<file path="src/rtl/pwm_pkg.sv">
// Shared types and defaults for the PWM button/config/core path.
package pwm_pkg;

    typedef enum logic {
        ST_IDLE = 1'b0,
        ST_WAIT = 1'b1
    } state_e;

    // Request bit positions; a lower index wins arbitration.
    localparam int REQ_DEC_DUTY = 0;
    localparam int REQ_INC_DUTY = 1;
    localparam int REQ_DEC_FREQ = 2;
    localparam int REQ_INC_FREQ = 3;
    localparam int REQ_NUM      = 4;

    localparam int W_DEF         = 8;
    localparam int DUTY_STEP_DEF = 16;
    localparam int PER_STEP_DEF  = 16;
    localparam int PER_MIN_DEF   = 16;
    localparam int PER_INIT_DEF  = 255;
    localparam int DUTY_INIT_DEF = 0;
    localparam int RAMP_MAX_DEF  = 8;

    function automatic logic [REQ_NUM-1:0] prio_grant(input logic [REQ_NUM-1:0] req);
        return req & (~req + {{(REQ_NUM-1){1'b0}}, 1'b1});
    endfunction

endpackage

</file>
<file path="src/rtl/pwm_cfg_sequencer_if.sv">
// Request/commit bundle between the button front-end, the config sequencer and the PWM core.
interface pwm_cfg_sequencer_if
    import pwm_pkg::*;
#(
    parameter int W = W_DEF
) ();

    logic         inc_duty_req;
    logic         dec_duty_req;
    logic         inc_freq_req;
    logic         dec_freq_req;
    logic         period_end;
    logic [W-1:0] duty_out;
    logic [W-1:0] period_out;
    logic         busy;
    logic         req_drop;

    modport master (
        output inc_duty_req, dec_duty_req, inc_freq_req, dec_freq_req, period_end,
        input  duty_out, period_out, busy, req_drop
    );

    modport slave (
        input  inc_duty_req, dec_duty_req, inc_freq_req, dec_freq_req, period_end,
        output duty_out, period_out, busy, req_drop
    );

endinterface

</file>
<file path="src/rtl/pwm_sat_step.sv">
// Saturating step: up ? min(val+step, hi) : max(val-step, lo). Combinational, 0 cycles.
// No backpressure; W+1-bit intermediates so neither direction wraps.
module pwm_sat_step #(
    parameter int W = 8
) (
    input  logic [W-1:0] val_dat,
    input  logic [W-1:0] step_dat,
    input  logic         up,
    input  logic [W-1:0] lo_dat,
    input  logic [W-1:0] hi_dat,
    output logic [W-1:0] res_dat
);

    logic [W:0] sum_w;
    logic [W:0] diff_w;

    always_comb begin
        sum_w   = {1'b0, val_dat} + {1'b0, step_dat};
        diff_w  = {1'b0, val_dat} - {1'b0, step_dat};
        res_dat = val_dat;
        if (up) begin
            res_dat = (sum_w > {1'b0, hi_dat}) ? hi_dat : sum_w[W-1:0];
        end else begin
            // diff_w[W] set means the subtraction borrowed below zero.
            res_dat = (diff_w[W] || (diff_w[W-1:0] < lo_dat)) ? lo_dat : diff_w[W-1:0];
        end
    end

endmodule

</file>
<file path="src/rtl/pwm_cfg_sequencer.sv">
// Arbitrates duty/freq requests into saturated targets; commits them to the core at period_end.
// Targets update 1 cycle after a request, outputs 1 cycle after period_end; no backpressure, losers pulse req_drop.
module pwm_cfg_sequencer
    import pwm_pkg::*;
#(
    parameter int W         = W_DEF,
    parameter int DUTY_STEP = DUTY_STEP_DEF,
    parameter int PER_STEP  = PER_STEP_DEF,
    parameter int PER_MIN   = PER_MIN_DEF,
    parameter int PER_INIT  = PER_INIT_DEF,
    parameter int DUTY_INIT = DUTY_INIT_DEF,
    parameter int RAMP_MAX  = RAMP_MAX_DEF
) (
    input  logic             clk,
    input  logic             rst,
    pwm_cfg_sequencer_if.slave bus
);

    localparam logic [W-1:0] DUTY_STEP_W = W'(DUTY_STEP);
    localparam logic [W-1:0] PER_STEP_W  = W'(PER_STEP);
    localparam logic [W-1:0] PER_MIN_W   = W'(PER_MIN);
    localparam logic [W-1:0] PER_MAX_W   = {W{1'b1}};
    localparam logic [W-1:0] PER_INIT_W  = W'(PER_INIT);
    localparam logic [W-1:0] DUTY_INIT_W = W'(DUTY_INIT);
    localparam logic [W-1:0] RAMP_MAX_W  = W'(RAMP_MAX);

    state_e       state_q,    state_d;
    logic [W-1:0] duty_tgt_q, duty_tgt_d;
    logic [W-1:0] per_tgt_q,  per_tgt_d;
    logic [W-1:0] duty_out_q, duty_out_d;
    logic [W-1:0] per_out_q,  per_out_d;
    logic         req_drop_q, req_drop_d;

    logic [REQ_NUM-1:0] req_vec;
    logic [REQ_NUM-1:0] grant_vec;
    logic               duty_grant;
    logic               per_grant;
    logic [W-1:0]       duty_step_res;
    logic [W-1:0]       per_step_res;
    logic [W-1:0]       ramp_res;
    logic [W-1:0]       lim;

    always_comb begin
        req_vec               = '0;
        req_vec[REQ_DEC_DUTY] = bus.dec_duty_req;
        req_vec[REQ_INC_DUTY] = bus.inc_duty_req;
        req_vec[REQ_DEC_FREQ] = bus.dec_freq_req;
        req_vec[REQ_INC_FREQ] = bus.inc_freq_req;
        grant_vec             = prio_grant(req_vec);
        duty_grant            = grant_vec[REQ_DEC_DUTY] | grant_vec[REQ_INC_DUTY];
        per_grant             = grant_vec[REQ_DEC_FREQ] | grant_vec[REQ_INC_FREQ];
        req_drop_d            = |(req_vec & ~grant_vec);
        lim                   = (duty_tgt_q < per_tgt_q) ? duty_tgt_q : per_tgt_q;
    end

    pwm_sat_step #(.W(W)) u_duty_step (
        .val_dat  (duty_tgt_q),
        .step_dat (DUTY_STEP_W),
        .up       (grant_vec[REQ_INC_DUTY]),
        .lo_dat   ('0),
        .hi_dat   (per_tgt_q),
        .res_dat  (duty_step_res)
    );

    pwm_sat_step #(.W(W)) u_per_step (
        .val_dat  (per_tgt_q),
        .step_dat (PER_STEP_W),
        .up       (grant_vec[REQ_DEC_FREQ]),
        .lo_dat   (PER_MIN_W),
        .hi_dat   (PER_MAX_W),
        .res_dat  (per_step_res)
    );

    // Bounds pinned to lim so the ramp settles exactly on the target.
    pwm_sat_step #(.W(W)) u_ramp_step (
        .val_dat  (duty_out_q),
        .step_dat (RAMP_MAX_W),
        .up       (lim > duty_out_q),
        .lo_dat   (lim),
        .hi_dat   (lim),
        .res_dat  (ramp_res)
    );

    always_comb begin
        duty_tgt_d = duty_tgt_q;
        per_tgt_d  = per_tgt_q;
        duty_out_d = duty_out_q;
        per_out_d  = per_out_q;
        state_d    = state_q;

        if (duty_grant) begin
            duty_tgt_d = duty_step_res;
        end else if (per_grant) begin
            per_tgt_d  = per_step_res;
            duty_tgt_d = (duty_tgt_q > per_step_res) ? per_step_res : duty_tgt_q;
        end

        unique case (state_q)
            ST_IDLE: begin
                if ((duty_tgt_d != duty_out_q) || (per_tgt_d != per_out_q)) begin
                    state_d = ST_WAIT;
                end
            end
            ST_WAIT: begin
                if (bus.period_end) begin
                    per_out_d = per_tgt_q;
                    // A shrinking period clamps duty at once so duty never exceeds period.
                    duty_out_d = (duty_out_q > per_tgt_q) ? per_tgt_q : ramp_res;
                    state_d    = ((duty_out_d != duty_tgt_d) || (per_out_d != per_tgt_d))
                               ? ST_WAIT : ST_IDLE;
                end
            end
            default: state_d = ST_IDLE;
        endcase
    end

    always_ff @(posedge clk) begin
        if (rst) begin
            state_q    <= ST_IDLE;
            duty_tgt_q <= DUTY_INIT_W;
            per_tgt_q  <= PER_INIT_W;
            duty_out_q <= DUTY_INIT_W;
            per_out_q  <= PER_INIT_W;
            req_drop_q <= 1'b0;
        end else begin
            state_q    <= state_d;
            duty_tgt_q <= duty_tgt_d;
            per_tgt_q  <= per_tgt_d;
            duty_out_q <= duty_out_d;
            per_out_q  <= per_out_d;
            req_drop_q <= req_drop_d;
        end
    end

    assign bus.duty_out   = duty_out_q;
    assign bus.period_out = per_out_q;
    assign bus.busy       = (state_q == ST_WAIT);
    assign bus.req_drop   = req_drop_q;

endmodule

</file>
<file path="src/flat_wrapper.sv">
// flat-port wrapper written by rule: the top's interface ports become plain ports
module pwm_cfg_sequencer_flat import pwm_pkg::*;
#(
    parameter int W         = W_DEF,
    parameter int DUTY_STEP = DUTY_STEP_DEF,
    parameter int PER_STEP  = PER_STEP_DEF,
    parameter int PER_MIN   = PER_MIN_DEF,
    parameter int PER_INIT  = PER_INIT_DEF,
    parameter int DUTY_INIT = DUTY_INIT_DEF,
    parameter int RAMP_MAX  = RAMP_MAX_DEF
)
  (clk, rst, bus_inc_duty_req, bus_dec_duty_req, bus_inc_freq_req, bus_dec_freq_req, bus_period_end, bus_duty_out, bus_period_out, bus_busy, bus_req_drop);
  pwm_cfg_sequencer_if #(.W(W)) bus_i ();
  input  logic clk;
  input  logic rst;
  input wire logic [$bits(bus_i.inc_duty_req)-1:0] bus_inc_duty_req;
  input wire logic [$bits(bus_i.dec_duty_req)-1:0] bus_dec_duty_req;
  input wire logic [$bits(bus_i.inc_freq_req)-1:0] bus_inc_freq_req;
  input wire logic [$bits(bus_i.dec_freq_req)-1:0] bus_dec_freq_req;
  input wire logic [$bits(bus_i.period_end)-1:0] bus_period_end;
  output wire logic [$bits(bus_i.duty_out)-1:0] bus_duty_out;
  output wire logic [$bits(bus_i.period_out)-1:0] bus_period_out;
  output wire logic [$bits(bus_i.busy)-1:0] bus_busy;
  output wire logic [$bits(bus_i.req_drop)-1:0] bus_req_drop;
  assign bus_i.inc_duty_req = bus_inc_duty_req;
  assign bus_i.dec_duty_req = bus_dec_duty_req;
  assign bus_i.inc_freq_req = bus_inc_freq_req;
  assign bus_i.dec_freq_req = bus_dec_freq_req;
  assign bus_i.period_end = bus_period_end;
  assign bus_duty_out = bus_i.duty_out;
  assign bus_period_out = bus_i.period_out;
  assign bus_busy = bus_i.busy;
  assign bus_req_drop = bus_i.req_drop;
  pwm_cfg_sequencer #(.W(W), .DUTY_STEP(DUTY_STEP), .PER_STEP(PER_STEP), .PER_MIN(PER_MIN), .PER_INIT(PER_INIT), .DUTY_INIT(DUTY_INIT), .RAMP_MAX(RAMP_MAX)) u_core (.clk(clk), .rst(rst), .bus(bus_i));
endmodule
</file>
<file path="config.mk">
export PLATFORM = asap7
export DESIGN_NAME = pwm_cfg_sequencer_flat
export DESIGN_NICKNAME = d
export VERILOG_FILES = /design/src/rtl/pwm_pkg.sv /design/src/rtl/pwm_cfg_sequencer_if.sv /design/src/rtl/pwm_sat_step.sv /design/src/rtl/pwm_cfg_sequencer.sv /design/src/flat_wrapper.sv
export SDC_FILE = /design/constraint.sdc
export NUM_CORES = 1
export LEC_CHECK = 0
export BUFFER_PORTS_ARGS = -buffer_cell BUFx2_ASAP7_75t_R
export CAP_MARGIN = 20
export CORE_UTILIZATION = 54
export CORNER = WC
export CTS_CLUSTER_DIAMETER = 5
export DETAILED_ROUTE_END_ITERATION = 6
export PLACE_DENSITY = 0.73
export SYNTH_ARGS = -nofsm -noshare
export SYNTH_HDL_FRONTEND = slang
export SYNTH_HIERARCHICAL = 1
export SYNTH_MINIMUM_KEEP_SIZE = 0
export SYNTH_SLANG_ARGS = --single-unit
</file>
<file path="constraint.sdc">
# times in ps, capacitances in fF
create_clock -name clk -period 1370 [get_ports clk]
set_clock_uncertainty 15 [all_clocks]
set_input_delay 274 -clock clk [delete_from_list [all_inputs] [get_ports clk]]
set_output_delay 274 -clock clk [all_outputs]
set_load 10 [all_outputs]
</file>
# --- Yosys cells after proc, flatten, opt, wreduce, memory -nomap -nowiden ---
# Index checks and enable logic that the tools add are counted.
word_totals:
  register_bits: 34
  in_bits: 7
  out_inout_bits: 18
  word_cells: 61
op_classes:
  n_addsub: 7
  order_cmp: 10
  eq_ne: 4
  muxes: 20
  bitwise: 7
  reduce_logical: 7
op_table:
  columns: ["cell", "n"]
  rows:
  - ["2-to-1 mux 8 bit", 16]
  - ["!= test 8 bit", 4]
  - ["> comparator 8 bit", 3]
  - ["adder 8 x 5 -> 9 bit (second input constant)", 2]
  - ["> comparator 9 x 8 -> 1 bit", 2]
  - ["subtractor 8 x 5 -> 9 bit (second input constant)", 2]
  - ["< comparator 8 bit", 2]
  - ["adder 8 x 4 -> 9 bit (second input constant)", 1]
  - ["> comparator 9 x 8 -> 1 bit (second input constant)", 1]
  - ["subtractor 8 x 4 -> 9 bit (second input constant)", 1]
  - ["AND 4 bit", 2]
  - ["< comparator 8 x 1 -> 1 bit (second input constant)", 1]
  - ["< comparator 8 x 5 -> 1 bit (second input constant)", 1]
  - ["inverter 4 bit", 2]
  - ["logical OR 1 bit", 5]
  - ["adder 4 x 1 -> 4 bit (second input constant)", 1]
  - ["OR reduction 4 bit", 1]
  - ["2-to-1 mux 1 bit", 3]
  - ["OR 1 bit", 2]
  - ["case mux 1 bit (2 select lines)", 1]
  - ["AND reduction 2 bit", 1]
  - ["inverter 1 bit", 1]

# --- Logic depth before layout (Yosys ltp) ---
# Gate-level depths: netlist of the first run.
logic_depth:
  word_depth: 14
  ltp_mapped: 31
  depth_no_buf: 27

# --- Hierarchy ---
# The synthesis of the first run kept the hierarchy.
by_module_without_submodules:
  columns: ["mod", "instances", "cells_per_inst", "area_each_um2", "seq_area_each_um2"]
  rows:
  - ["pwm_cfg_sequencer", 1, 427, 51.861, 9.914]
  - ["pwm_sat_step", 3, 146, 15.601, 0.000]

# --- Worst setup path before layout of the first run ---
# Ideal clock, no wire load.
synth_path:
  kind: "reg-to-reg"
  from: "reg u_core.per_tgt_q[3]"
  to: "reg u_core.state_q, in the netlist u_core/bus.busy"
  setup_ps: 9.8
  t_arrival_ps: 1074.0
  t_required_ps: 1345.2
  path_slack_ps: 271.2
  stages_incl_launch_ff: 22
  n_path_buf: 2
  synth_period_minus_slack_ps: 1098.8
  cell_sequence: "DFFHQNx1 > BUFx3 > INVx2 > XNOR2x2 > NAND2x1 > OA21x2 > MAJx2 > MAJx2 > XNOR2x2 > AO221x1 > BUFx2 > NAND2x1 > AO221x1 > XNOR2x2 > OR5x1 > OR2x2 > OA211x2 > OR3x1 > XNOR2x2 > AND4x1 > AOI21x1 > OA31x2"
synth_between:
  elab_chain_cells: 14
  word_cells_on_any_way: 38
  classes_between: "add/sub (2); order compare (9); eq/ne (4); mux (19); reduce/logical (4)"
synth_lines:
  columns: ["element", "line_no", "rtl"]
  rows:
  - ["start: declaration", "pwm_cfg_sequencer.sv:29", "logic [W-1:0] per_tgt_q, per_tgt_d;"]
  - ["start signal: assignment", "pwm_cfg_sequencer.sv:128", "per_tgt_q <= per_tgt_d;"]
  - ["subtractor 8 x 5 -> 9 bit", "pwm_sat_step.sv:19", "diff_w = {1'b0, val_dat} - {1'b0, step_dat};"]
  - ["< comparator 8 x 5 -> 1 bit", "pwm_sat_step.sv:25", "res_dat = (diff_w[W] || (diff_w[W-1:0] < lo_dat)) ? lo_dat : diff_w[W-1:0];"]
  - ["logical OR 1 bit", "pwm_sat_step.sv:25", null]
  - ["2-to-1 mux 8 bit", "pwm_sat_step.sv:25", null]
  - ["2-to-1 mux 8 bit *", "pwm_sat_step.sv:21", "if (up) begin"]
  - ["named net u_core.per_step_res[4]", "pwm_cfg_sequencer.sv:39", "logic [W-1:0] per_step_res;"]
  - ["> comparator 8 bit", "pwm_cfg_sequencer.sv:95", "duty_tgt_d = (duty_tgt_q > per_step_res) ? per_step_res : duty_tgt_q;"]
  - ["2-to-1 mux 8 bit", "pwm_cfg_sequencer.sv:95", null]
  - ["2-to-1 mux 8 bit", "pwm_cfg_sequencer.sv:93", "end else if (per_grant) begin"]
  - ["2-to-1 mux 8 bit", "pwm_cfg_sequencer.sv:91", "if (duty_grant) begin"]
  - ["!= test 8 bit", "pwm_cfg_sequencer.sv:109", "state_d = ((duty_out_d != duty_tgt_d) || (per_out_d != per_tgt_d))"]
  - ["logical OR 1 bit", "pwm_cfg_sequencer.sv:109", null]
  - ["2-to-1 mux 1 bit", "pwm_cfg_sequencer.sv:110", "? ST_WAIT : ST_IDLE;"]
  - ["2-to-1 mux 1 bit", "pwm_cfg_sequencer.sv:105", "if (bus.period_end) begin"]
  - ["case mux 1 bit (2 select lines) *", "pwm_cfg_sequencer.sv:98", "unique case (state_q)"]
  - ["end signal: assignment", "pwm_cfg_sequencer.sv:126", "state_q <= state_d;"]
  - ["end: declaration", "pwm_cfg_sequencer.sv:27", "state_e state_q, state_d;"]
# The timed path passes the listed nets; every way through them passes the cells marked *.
# A chain may end at the register's enable or synchronous reset.

# --- Worst setup path after layout of the first run ---
layout_path:
  from: "reg u_core.per_tgt_q[4]"
  to: "reg u_core.state_q, in the netlist u_core/bus.busy"
layout_between:
  word_cells_on_any_way: 38
  classes_between: "add/sub (2); order compare (9); eq/ne (4); mux (19); reduce/logical (4)"
layout_rtl:
  columns: ["element", "line_no", "rtl"]
  rows:
  - ["< comparator 8 bit *", "pwm_cfg_sequencer.sv:53", "lim = (duty_tgt_q < per_tgt_q) ? duty_tgt_q : per_tgt_q;"]
  - ["2-to-1 mux 8 bit *", "pwm_cfg_sequencer.sv:53", null]
  - ["named net u_core.lim[1]", "pwm_cfg_sequencer.sv:41", "logic [W-1:0] lim;"]
  - ["< comparator 8 bit", "pwm_sat_step.sv:25", null]
  - ["logical OR 1 bit", "pwm_sat_step.sv:25", null]
  - ["2-to-1 mux 8 bit", "pwm_sat_step.sv:25", null]
  - ["2-to-1 mux 8 bit *", "pwm_sat_step.sv:21", null]
  - ["named net u_core.ramp_res[1]", "pwm_cfg_sequencer.sv:40", "logic [W-1:0] ramp_res;"]
  - ["2-to-1 mux 8 bit *", "pwm_cfg_sequencer.sv:108", "duty_out_d = (duty_out_q > per_tgt_q) ? per_tgt_q : ramp_res;"]
  - ["!= test 8 bit *", "pwm_cfg_sequencer.sv:109", null]
  - ["logical OR 1 bit *", "pwm_cfg_sequencer.sv:109", null]
  - ["2-to-1 mux 1 bit *", "pwm_cfg_sequencer.sv:110", null]
  - ["2-to-1 mux 1 bit *", "pwm_cfg_sequencer.sv:105", null]
  - ["case mux 1 bit (2 select lines) *", "pwm_cfg_sequencer.sv:98", null]
# Marked as above.

==> results.cfg, run 1 <==
[outcome]
status = finished, final reports clean

[synthesis]
netlist_area_um2 = 98.7
ys_top_cells_by_area = DFFHQNx1, XNOR2x2, MAJx2, NAND2x1, AND2x2
async_flop_share = 0
synth_top_area_cell = DFFHQNx1
ys_seq_elements = 34
synthesis.instances = 865
seq_area_frac_synth = 0.100
ys_dominant_reg_cell = DFFHQNx1
yosysWarnings = 36
synth_top_area_share = 0.100
synth_cell_types = 48
avgSynthCellArea_um2 = 0.114

[power_and_ir_drop]
p_leak_uw = 1.09
power_density_nw_per_um2 = 1810
internal-power_uw = 106
comb_power_share = 0.760
power_switching_share = 0.442
pwr-share-clk = 0.079
p_seq_frac = 0.162
ir_worst_vdd_mv = 0.676
power.switching_uw = 84.6

[final_layout]
utilization = 0.596
final_nets = 1025
mostFrequentLayoutCells = INVx1, TIELOx1, NAND2x1
drive_gt1_frac = 0.386
postLayoutCellArea_um2 = 106
n_antenna_cell = 0
final_common_cell = INVx1
n_fill_cell = 1086
area_delta_synth_final_pct = 7.51

[setup_path]
worstSetupEndpointType = flop
cp.buffers_inverters = 1
crit_path_end = u_core/bus.busy
worstPathArrival_ps = 1276
crit_fanout = 14
cpMostUsedCell = AOI21x1
start_kind = flop
crit_slowest_cell = DFFHQNx1
critPathRequiredTime_ps = 1430
cp.depth = 20
reg2reg_slack_ps = 155
r2r_start = u_core/per_tgt_q[4]
crit_chain = INVx2, OA211x2, AOI21x1, OA31x2, AO21x1, AOI21x1, AO21x1, OA22x2, MAJx2, MAJx2, AO221x1, AO222x2, OA211x2, NAND2x1, OA21x2, AO221x1, AOI21x1, XOR2x2, OR4x1, OA31x2
reg2regPathDepth = 20
crit_path_max_incr_delay_ps = 139
timing_worst_setup_path_type = flop to flop
critPathTopFamily = compound AO/OA/AOI/OAI gates
critical_path.startpoint = u_core/per_tgt_q[4]
rr_endpoint = u_core/bus.busy

[timing]
maxSlewViolCount = 0
tightest_slew_ps = 205
worst_slack_ps = 155
finalSetupViolations = 0
max_freq_mhz = 823
period_share = 0.887
slew_headroom = 0.361
hold_viol_final = 0
rsz0062_at_grt = false
period_minus_slack_ps = 1215
finalSetupTns_ps = 0

[clocking]
numCtsBuffers = 5
clock_sinks = 34
ctsResizeCount = 0
holdBufCountCts = 0
cts_tree = built
clk_pin_slew_worst_paths_ps = 35
cts_setup_buffers = 0
clk_path_buf_depth = 2
worstSkewPairLatency_ps = 80
cts.htree.levels = 2
cts-root-buf = BUFx4

[route]
via_per_inst = 6.81
first_pass_iters = 4
routed_wl_mm = 2.06
vias = 7509
wl_m2_um = 797
drcViolationCount = 0
routed-wl-m4_um = 148
antenna_left = 0
dr_wl_m3_mm = 1.09
first_iter_violations = 163
drt-wirelength-per-cell_um = 1.87

[die]
initial_core_util = 0.555
die-area_um2 = 241
core_area_um2 = 178
die_w_um = 15.5
fp.dieH_um = 15.5
ioPinCount = 25
rows = 49

[placement]
placed_area_um2 = 105
gp_congestion = 0.606
pre_cts_slack_ps = 175
io_buffer_count = 24
dp_hpwl_mm = 1.66

[min_path]
holdPathStages = 2
hold_path.class = flop to flop

[global_route]
globalRouteOverflowTotal = 0
grt_usage = 0.102
grt_pass1_vias = 6581
grt_pass1_wl_mm = 3.25
grt_max_degree = 29

[job]
maxCapViolCount = 0
-- synthesized netlist by cell type (all sizes together) (8+ instances only) --
| master | number |
|---|---|
| AO22 | 9 |
| DFFHQN | 34 |
| AND3 | 24 |
| OR2 | 14 |
| AO21 | 57 |
| INV | 142 |
| OA21 | 36 |
| AO221 | 32 |
| MAJ | 70 |
| AOI211 | 10 |
| OA211 | 27 |
| XOR2 | 17 |
| BUF | 46 |
| AND4 | 20 |
| AOI21 | 12 |
| FA | 15 |
| XNOR2 | 70 |
| NOR2 | 26 |
| AND2 | 67 |
| AO211 | 8 |
| NAND2 | 73 |
-- tightest hold or removal path, delay by kind of cell, from the launching register on --
kind             cells  cell delay, ps
AO/OA/AOI/OAI        1              13
flip-flops           1              83
AND/OR/NAND/NOR      1              34
-- per-layer routing --
metal	up-vias	global-route usage	share of wire
M7	-	0	0
M1	3046	-	-
M2	4063	0.239	0.39
M3	367	0.229	0.53
M6	0	0	0
M5	0	0.00911	0.0097
M4	33	0.0106	0.072
-- worst min path at each step --
stage                      startpoint                     end
6_report       u_core/bus.duty_out[5]  u_core/bus.duty_out[5]
5_1_grt        u_core/bus.duty_out[5]  u_core/bus.duty_out[5]
4_1_cts        u_core/bus.duty_out[5]  u_core/bus.duty_out[5]
3_5_place_dp   u_core/bus.duty_out[5]  u_core/bus.duty_out[5]
3_3_place_gp   u_core/bus.duty_out[5]  u_core/bus.duty_out[5]
2_1_floorplan  u_core/bus.duty_out[5]  u_core/bus.duty_out[5]
-- area by class of cell --
| class | instances | area (um2) | area share |
|---|---|---|---|
| clock buffers | 6 | 0.627 | 0.00591 |
| clock inverters | 2 | 0.146 | 0.00137 |
| inverters | 142 | 6.66 | 0.0628 |
| multi-input cells | 641 | 77.2 | 0.727 |
| flip-flops and latches | 34 | 9.91 | 0.0935 |
| well taps | 98 | 2.86 | 0.0269 |
| tie cells | 149 | 6.52 | 0.0614 |
| repair buffers | 30 | 2.19 | 0.0206 |
-- state kept, by name, summed over array words and instances, names as in the netlist --
name	cells
u_core/duty_tgt_q	8
u_core/bus.period_out	8
u_core/bus.busy	1
u_core/bus.req_drop	1
u_core/bus.duty_out	8
u_core/per_tgt_q	8
-- logic make-up (layout without fill, tap and decap cells) --
group           count (synthesis)  in the layout  share of synthesized area
simple gates                  244            244                      0.225
compound gates                225            225                      0.290
buf+inv                       188            180                      0.117
xor+xnor                       87             87                      0.143
fa+ha+maj                      85             85                      0.124
flops                          34             34                      0.100
other cells                     2            149                   0.000887
-- per-stage QoR --
step           instances  total power (uW)  hold slack, ps
4_1_cts             1102               190            91.2
5_1_grt             1102               199            97.0
6_report            1102               192            91.3
3_5_place_dp        1094               176            90.7
3_3_place_gp        1094               175            90.4
2_1_floorplan       1012               169            88.6
-- power groups by stage --
stage	registers (uW)	clock network, uW	logic (uW)
CTS	30.9	15.0	144
finish	31.0	15.1	145
detailed placement	31.7	0	144
floorplan	28.6	0	140
global route	31.2	15.8	152
global placement	31.8	0	143
Power figures use the tool's default switching activity.
==> run 2, diff against run 1 <==
--- a/config.mk
+++ b/config.mk
@@ -9,2 +9,3 @@
 export CAP_MARGIN = 20
+export CORE_ASPECT_RATIO = 0.6
 export CORE_UTILIZATION = 54
==> constraint.sdc (replaced) <==
# times in ps, capacitances in fF
create_clock -name clk -period 1370 [get_ports clk]
set_clock_uncertainty 15 [all_clocks]
set_input_delay 68.5 -clock clk [delete_from_list [all_inputs] [get_ports clk]]
set_output_delay 68.5 -clock clk [all_outputs]
set_load 10 [all_outputs]
==> run 2 against run 1 <==
  * Count of clock-buffer cells in the layout increased by 2
  * Sequential share of layout area barely moved
  * Worst setup slack improved by 3.5 ps
  * First-iteration DRC count increased by 53%
  * Sequential cell count is the same
  * Maximum frequency increased by 0.29%
  * Final area decreased by 0.21%
  * Highest routed layer unchanged
==> results.cfg, run 2 (same netlist as run 1, synthesis figures left out) <==
[power_and_ir_drop]
pwr-share-clk = 0.088
ir_worst_vdd_mv = 0.707
power.switching_uw = 85.6
power_density_nw_per_um2 = 1850
internal-power_uw = 109
p_leak_uw = 1.10
comb_power_share = 0.754
power_switching_share = 0.438
p_seq_frac = 0.158

[die]
rows = 38
fp.dieH_um = 12.5
die_w_um = 19.5
core_area_um2 = 178
die-area_um2 = 243
initial_core_util = 0.553
ioPinCount = 25

[global_route]
grt_max_degree = 29
grt_usage = 0.111
grt_pass1_wl_mm = 3.40
grt_pass1_vias = 6494
globalRouteOverflowTotal = 0

[route]
via_per_inst = 7.19
antenna_left = 0
routed_wl_mm = 2.23
drt-wirelength-per-cell_um = 2.06
vias = 7796
first_iter_violations = 249
drcViolationCount = 0
first_pass_iters = 4

[placement]
dp_hpwl_mm = 1.79
place_inst = 1076
gp_congestion = 0.627
io_buffer_count = 24

[timing]
hold_viol_final = 0
period_share = 0.884
slew_headroom = 0.361
period_minus_slack_ps = 1212
finalSetupTns_ps = 0
finalSetupViolations = 0
tightest_slew_ps = 205
maxSlewViolCount = 0
max_freq_mhz = 825
rsz0062_at_grt = false

[clocking]
cts_setup_buffers = 0
ctsResizeCount = 0
cts.htree.levels = 2
clk_pin_slew_worst_paths_ps = 33
cts_tree = built
worstSkewPairLatency_ps = 80
numCtsBuffers = 5
clock_sinks = 34
cts-root-buf = BUFx4
holdBufCountCts = 0
clk_path_buf_depth = 2

[setup_path]
reg2regPathDepth = 19
reg2reg_slack_ps = 158
start_kind = flop
r2r_start = u_core/per_tgt_q[4]
rr_endpoint = u_core/bus.busy
crit_path_end = u_core/bus.busy
crit_fanout = 13
critPathRequiredTime_ps = 1432
worstPathArrival_ps = 1273
critical_path.startpoint = u_core/per_tgt_q[4]
worstSetupEndpointType = flop
timing_worst_setup_path_type = flop to flop

[final_layout]
area_delta_synth_final_pct = 7.29
final_nets = 1029
final_common_cell = INVx1
mostFrequentLayoutCells = INVx1, TIELOx1, NAND2x1
n_fill_cell = 1040
drive_gt1_frac = 0.389
layout.cells.non_filler = 1084
n_antenna_cell = 0

[job]
maxCapViolCount = 0

[outcome]
status = finished, final reports clean

[min_path]
holdPathStages = 2
hold_path.class = input port to flop
==> run 2: changes by cell type in the layout (fill, tap and decap cells not counted), sizes merged <==
cell	change
BUF	+6
INV	-2
==> run 2: power by group through the flow <==
stage | Sequential (uW) | Clock, uW | Combinational (uW)
2_1_floorplan | 28.6 | 0 | 140
3_3_place_gp | 31.6 | 0 | 145
3_5_place_dp | 31.6 | 0 | 145
4_1_cts | 30.8 | 17.1 | 146
5_1_grt | 31.0 | 17.8 | 153
6_report | 30.9 | 17.2 | 147
==> run 2: layout make-up <==
type | count | area, um2 | share of cell area
clock buffer | 8 | 0.904 | 0.00854
inverter | 142 | 6.66 | 0.0629
multi-input combinational | 641 | 77.2 | 0.729
sequential | 34 | 9.91 | 0.0937
tap | 76 | 2.22 | 0.0209
tie | 149 | 6.52 | 0.0616
timing repair buffer | 34 | 2.48 | 0.0234
==> run 2: routing by layer <==
metal / share of wire / wire [um] / global-route usage / vias up
M5: 0.0067 / 15 / 0.00759 / 0
M2: 0.46 / 1040 / 0.316 / 4173
M1: - / - / - / 3051
M7: 0 / 0 / 0 / -
M6: 0 / 0 / 0 / 0
M3: 0.38 / 846 / 0.178 / 551
M4: 0.15 / 334 / 0.0365 / 21
==> run 2: worst min path at each step <==
stage | from | end
5_1_grt | bus_dec_duty_req | u_core/bus.req_drop
2_1_floorplan | u_core/bus.duty_out[5] | u_core/bus.duty_out[5]
3_5_place_dp | u_core/bus.duty_out[5] | u_core/bus.duty_out[5]
6_report | bus_dec_duty_req | u_core/bus.req_drop
3_3_place_gp | u_core/bus.duty_out[5] | u_core/bus.duty_out[5]
4_1_cts | bus_dec_duty_req | u_core/bus.req_drop
==> run 2: critical path: stages, from the launching register on <==
cell	delay, ps
DFFHQNx1	137
INVx2	84
XNOR2x2	67
NAND2x1	16
OA21x2	41
MAJx2	45
MAJx2	43
XNOR2x2	45
AO221x1	76
NAND2x1	56
AO221x1	78
XNOR2x2	66
OR5x1	96
OR2x2	52
OA211x2	56
OR3x1	60
XNOR2x2	51
AND4x1	50
AOI21x1	17
OA31x2	52
==> run 2: through the flow <==
step                power (uW)  area, um2  setup slack (ps)  hold WS (ps)  utilization
floorplan                  169        105               271          88.6            -
global placement           177        105               191          90.1        0.588
detailed placement         177        105               179          90.6        0.588
CTS                        193        106               173          38.4        0.593
global route               202        106               135          38.0        0.593
finish                     195        106               158          38.4        0.593
==> run 3, diff against run 2 <==
- CTS_BUF_LIST: not set -> BUFx8_ASAP7_75t_R
==> run 3 against run 2 <==
  * Die area did not move
  * Worst setup slack worse by 3.2 ps
  * Highest routed layer unchanged
  * Largest power group unchanged
  * Cell count unchanged
==> results.cfg, run 3 (same netlist as run 1, synthesis figures left out) <==
[die]
die_w_um = 19.5
core_area_um2 = 178
initial_core_util = 0.553
rows = 38
ioPinCount = 25
die-area_um2 = 243
fp.dieH_um = 12.5

[placement]
gp_congestion = 0.627
pre_cts_slack_ps = 179
io_buffer_count = 24
dp_hpwl_mm = 1.79

[final_layout]
n_fill_cell = 1044
n_antenna_cell = 0
utilization = 0.595
final_common_cell = INVx1
area_delta_synth_final_pct = 7.54
drive_gt1_frac = 0.388
regArea_um2 = 9.91
multi_input_area_um2 = 77.2
mostFrequentLayoutCells = INVx1, TIELOx1, NAND2x1
final_nets = 1029

[clocking]
cts.htree.levels = 2
numCtsBuffers = 5
clk_pin_slew_worst_paths_ps = 22
ctsResizeCount = 0
holdBufCountCts = 0
cts_tree = built
clock_sinks = 34
cts-root-buf = BUFx8
worstSkewPairLatency_ps = 67
cts_setup_buffers = 0
clk_path_buf_depth = 2

[timing]
period_share = 0.887
worst_slack_ps = 155
tightest_slew_ps = 205
rsz0062_at_grt = false
finalSetupViolations = 0
period_minus_slack_ps = 1215
hold_viol_final = 0
max_freq_mhz = 823
slew_headroom = 0.360
finalSetupTns_ps = 0
hold_ws_ps = 54.5
maxSlewViolCount = 0

[setup_path]
crit_fanout = 13
crit_slowest_cell = DFFHQNx1
cp.buffers_inverters = 1
cpMostUsedCell = XNOR2x2
critPathRequiredTime_ps = 1418
timing_worst_setup_path_type = flop to flop
crit_chain = INVx2, XNOR2x2, NAND2x1, OA21x2, MAJx2, MAJx2, XNOR2x2, AO221x1, NAND2x1, AO221x1, XNOR2x2, OR5x1, OR2x2, OA211x2, OR3x1, XNOR2x2, AND4x1, AOI21x1, OA31x2
critPathTopFamily = simple AND/OR/NAND/NOR gates
start_kind = flop
crit_path_max_incr_delay_ps = 134
worstPathArrival_ps = 1262
worstSetupEndpointType = flop

[global_route]
grt_usage = 0.111
grt_max_degree = 29
grt_pass1_wl_mm = 3.41
globalRouteOverflowTotal = 0
grt_pass1_vias = 6497

[power_and_ir_drop]
power_density_nw_per_um2 = 1870
finalPower_uw = 199
ir_worst_vdd_mv = 0.734
p_leak_uw = 1.10

[outcome]
status = finished, final reports clean

[route]
drcViolationCount = 0
drt-wirelength-per-cell_um = 2.05
routed_wl_mm = 2.23
vias = 7700
first_pass_iters = 4
antenna_left = 0
via_per_inst = 7.10
first_iter_violations = 228

[job]
maxCapViolCount = 0

[min_path]
hold_path.class = input port to flop
-- run 3: metrics by stage --
step	std cells	cell area (um2)
5_1_grt	1084	106
3_3_place_gp	1076	105
6_report	1084	106
4_1_cts	1084	106
2_1_floorplan	1012	105
3_5_place_dp	1076	105
-- run 3: worst paths after layout --
path                                from                      to  slack [ps]  cells past startpoint
setup / recovery     u_core/per_tgt_q[4]         u_core/bus.busy         155                     19
hold / removal          bus_dec_duty_req     u_core/bus.req_drop          54                      2
setup reg to reg     u_core/per_tgt_q[4]         u_core/bus.busy         155                     19
hold reg to reg   u_core/bus.duty_out[5]  u_core/bus.duty_out[5]          91                      2
-- run 3: worst reg2reg max path: stages (launching register included) --
cell	delay [ps]
DFFHQNx1	134
INVx2	87
XNOR2x2	70
NAND2x1	17
OA21x2	41
MAJx2	45
MAJx2	43
XNOR2x2	45
AO221x1	76
NAND2x1	57
AO221x1	79
XNOR2x2	66
OR5x1	96
OR2x2	53
OA211x2	56
OR3x1	60
XNOR2x2	51
AND4x1	51
AOI21x1	18
OA31x2	52
-- run 3: cell type report --
cell class | instances | share of cell area
Multi-Input combinational cell | 641 | 0.727
Tap cell | 76 | 0.0209
Clock buffer | 6 | 0.00989
Clock inverter | 2 | 0.000962
Tie cell | 149 | 0.0614
Timing Repair Buffer | 34 | 0.0234
Sequential cell | 34 | 0.0934
Inverter | 142 | 0.0628
-- run 3: routing by layer --
| layer | up-vias | wire, um | GRT usage |
|---|---|---|---|
| M3 | 506 | 843 | 0.178 |
| M4 | 22 | 318 | 0.0371 |
| M5 | 0 | 16 | 0.00970 |
| M2 | 4121 | 1050 | 0.316 |
| M1 | 3051 | - | - |
| M7 | - | 0 | 0 |
| M6 | 0 | 0 | 0 |
-- run 3: power by group --
| group | total, uW | switching (uW) | internal (uW) | leakage, uW |
|---|---|---|---|---|
| Clock | 20.3 | 8.43 | 11.9 | 0.0209 |
| Combinational | 147 | 72.8 | 73.3 | 0.978 |
| Sequential | 31.0 | 4.65 | 26.3 | 0.104 |
| Total | 199 | 85.9 | 111 | 1.10 |
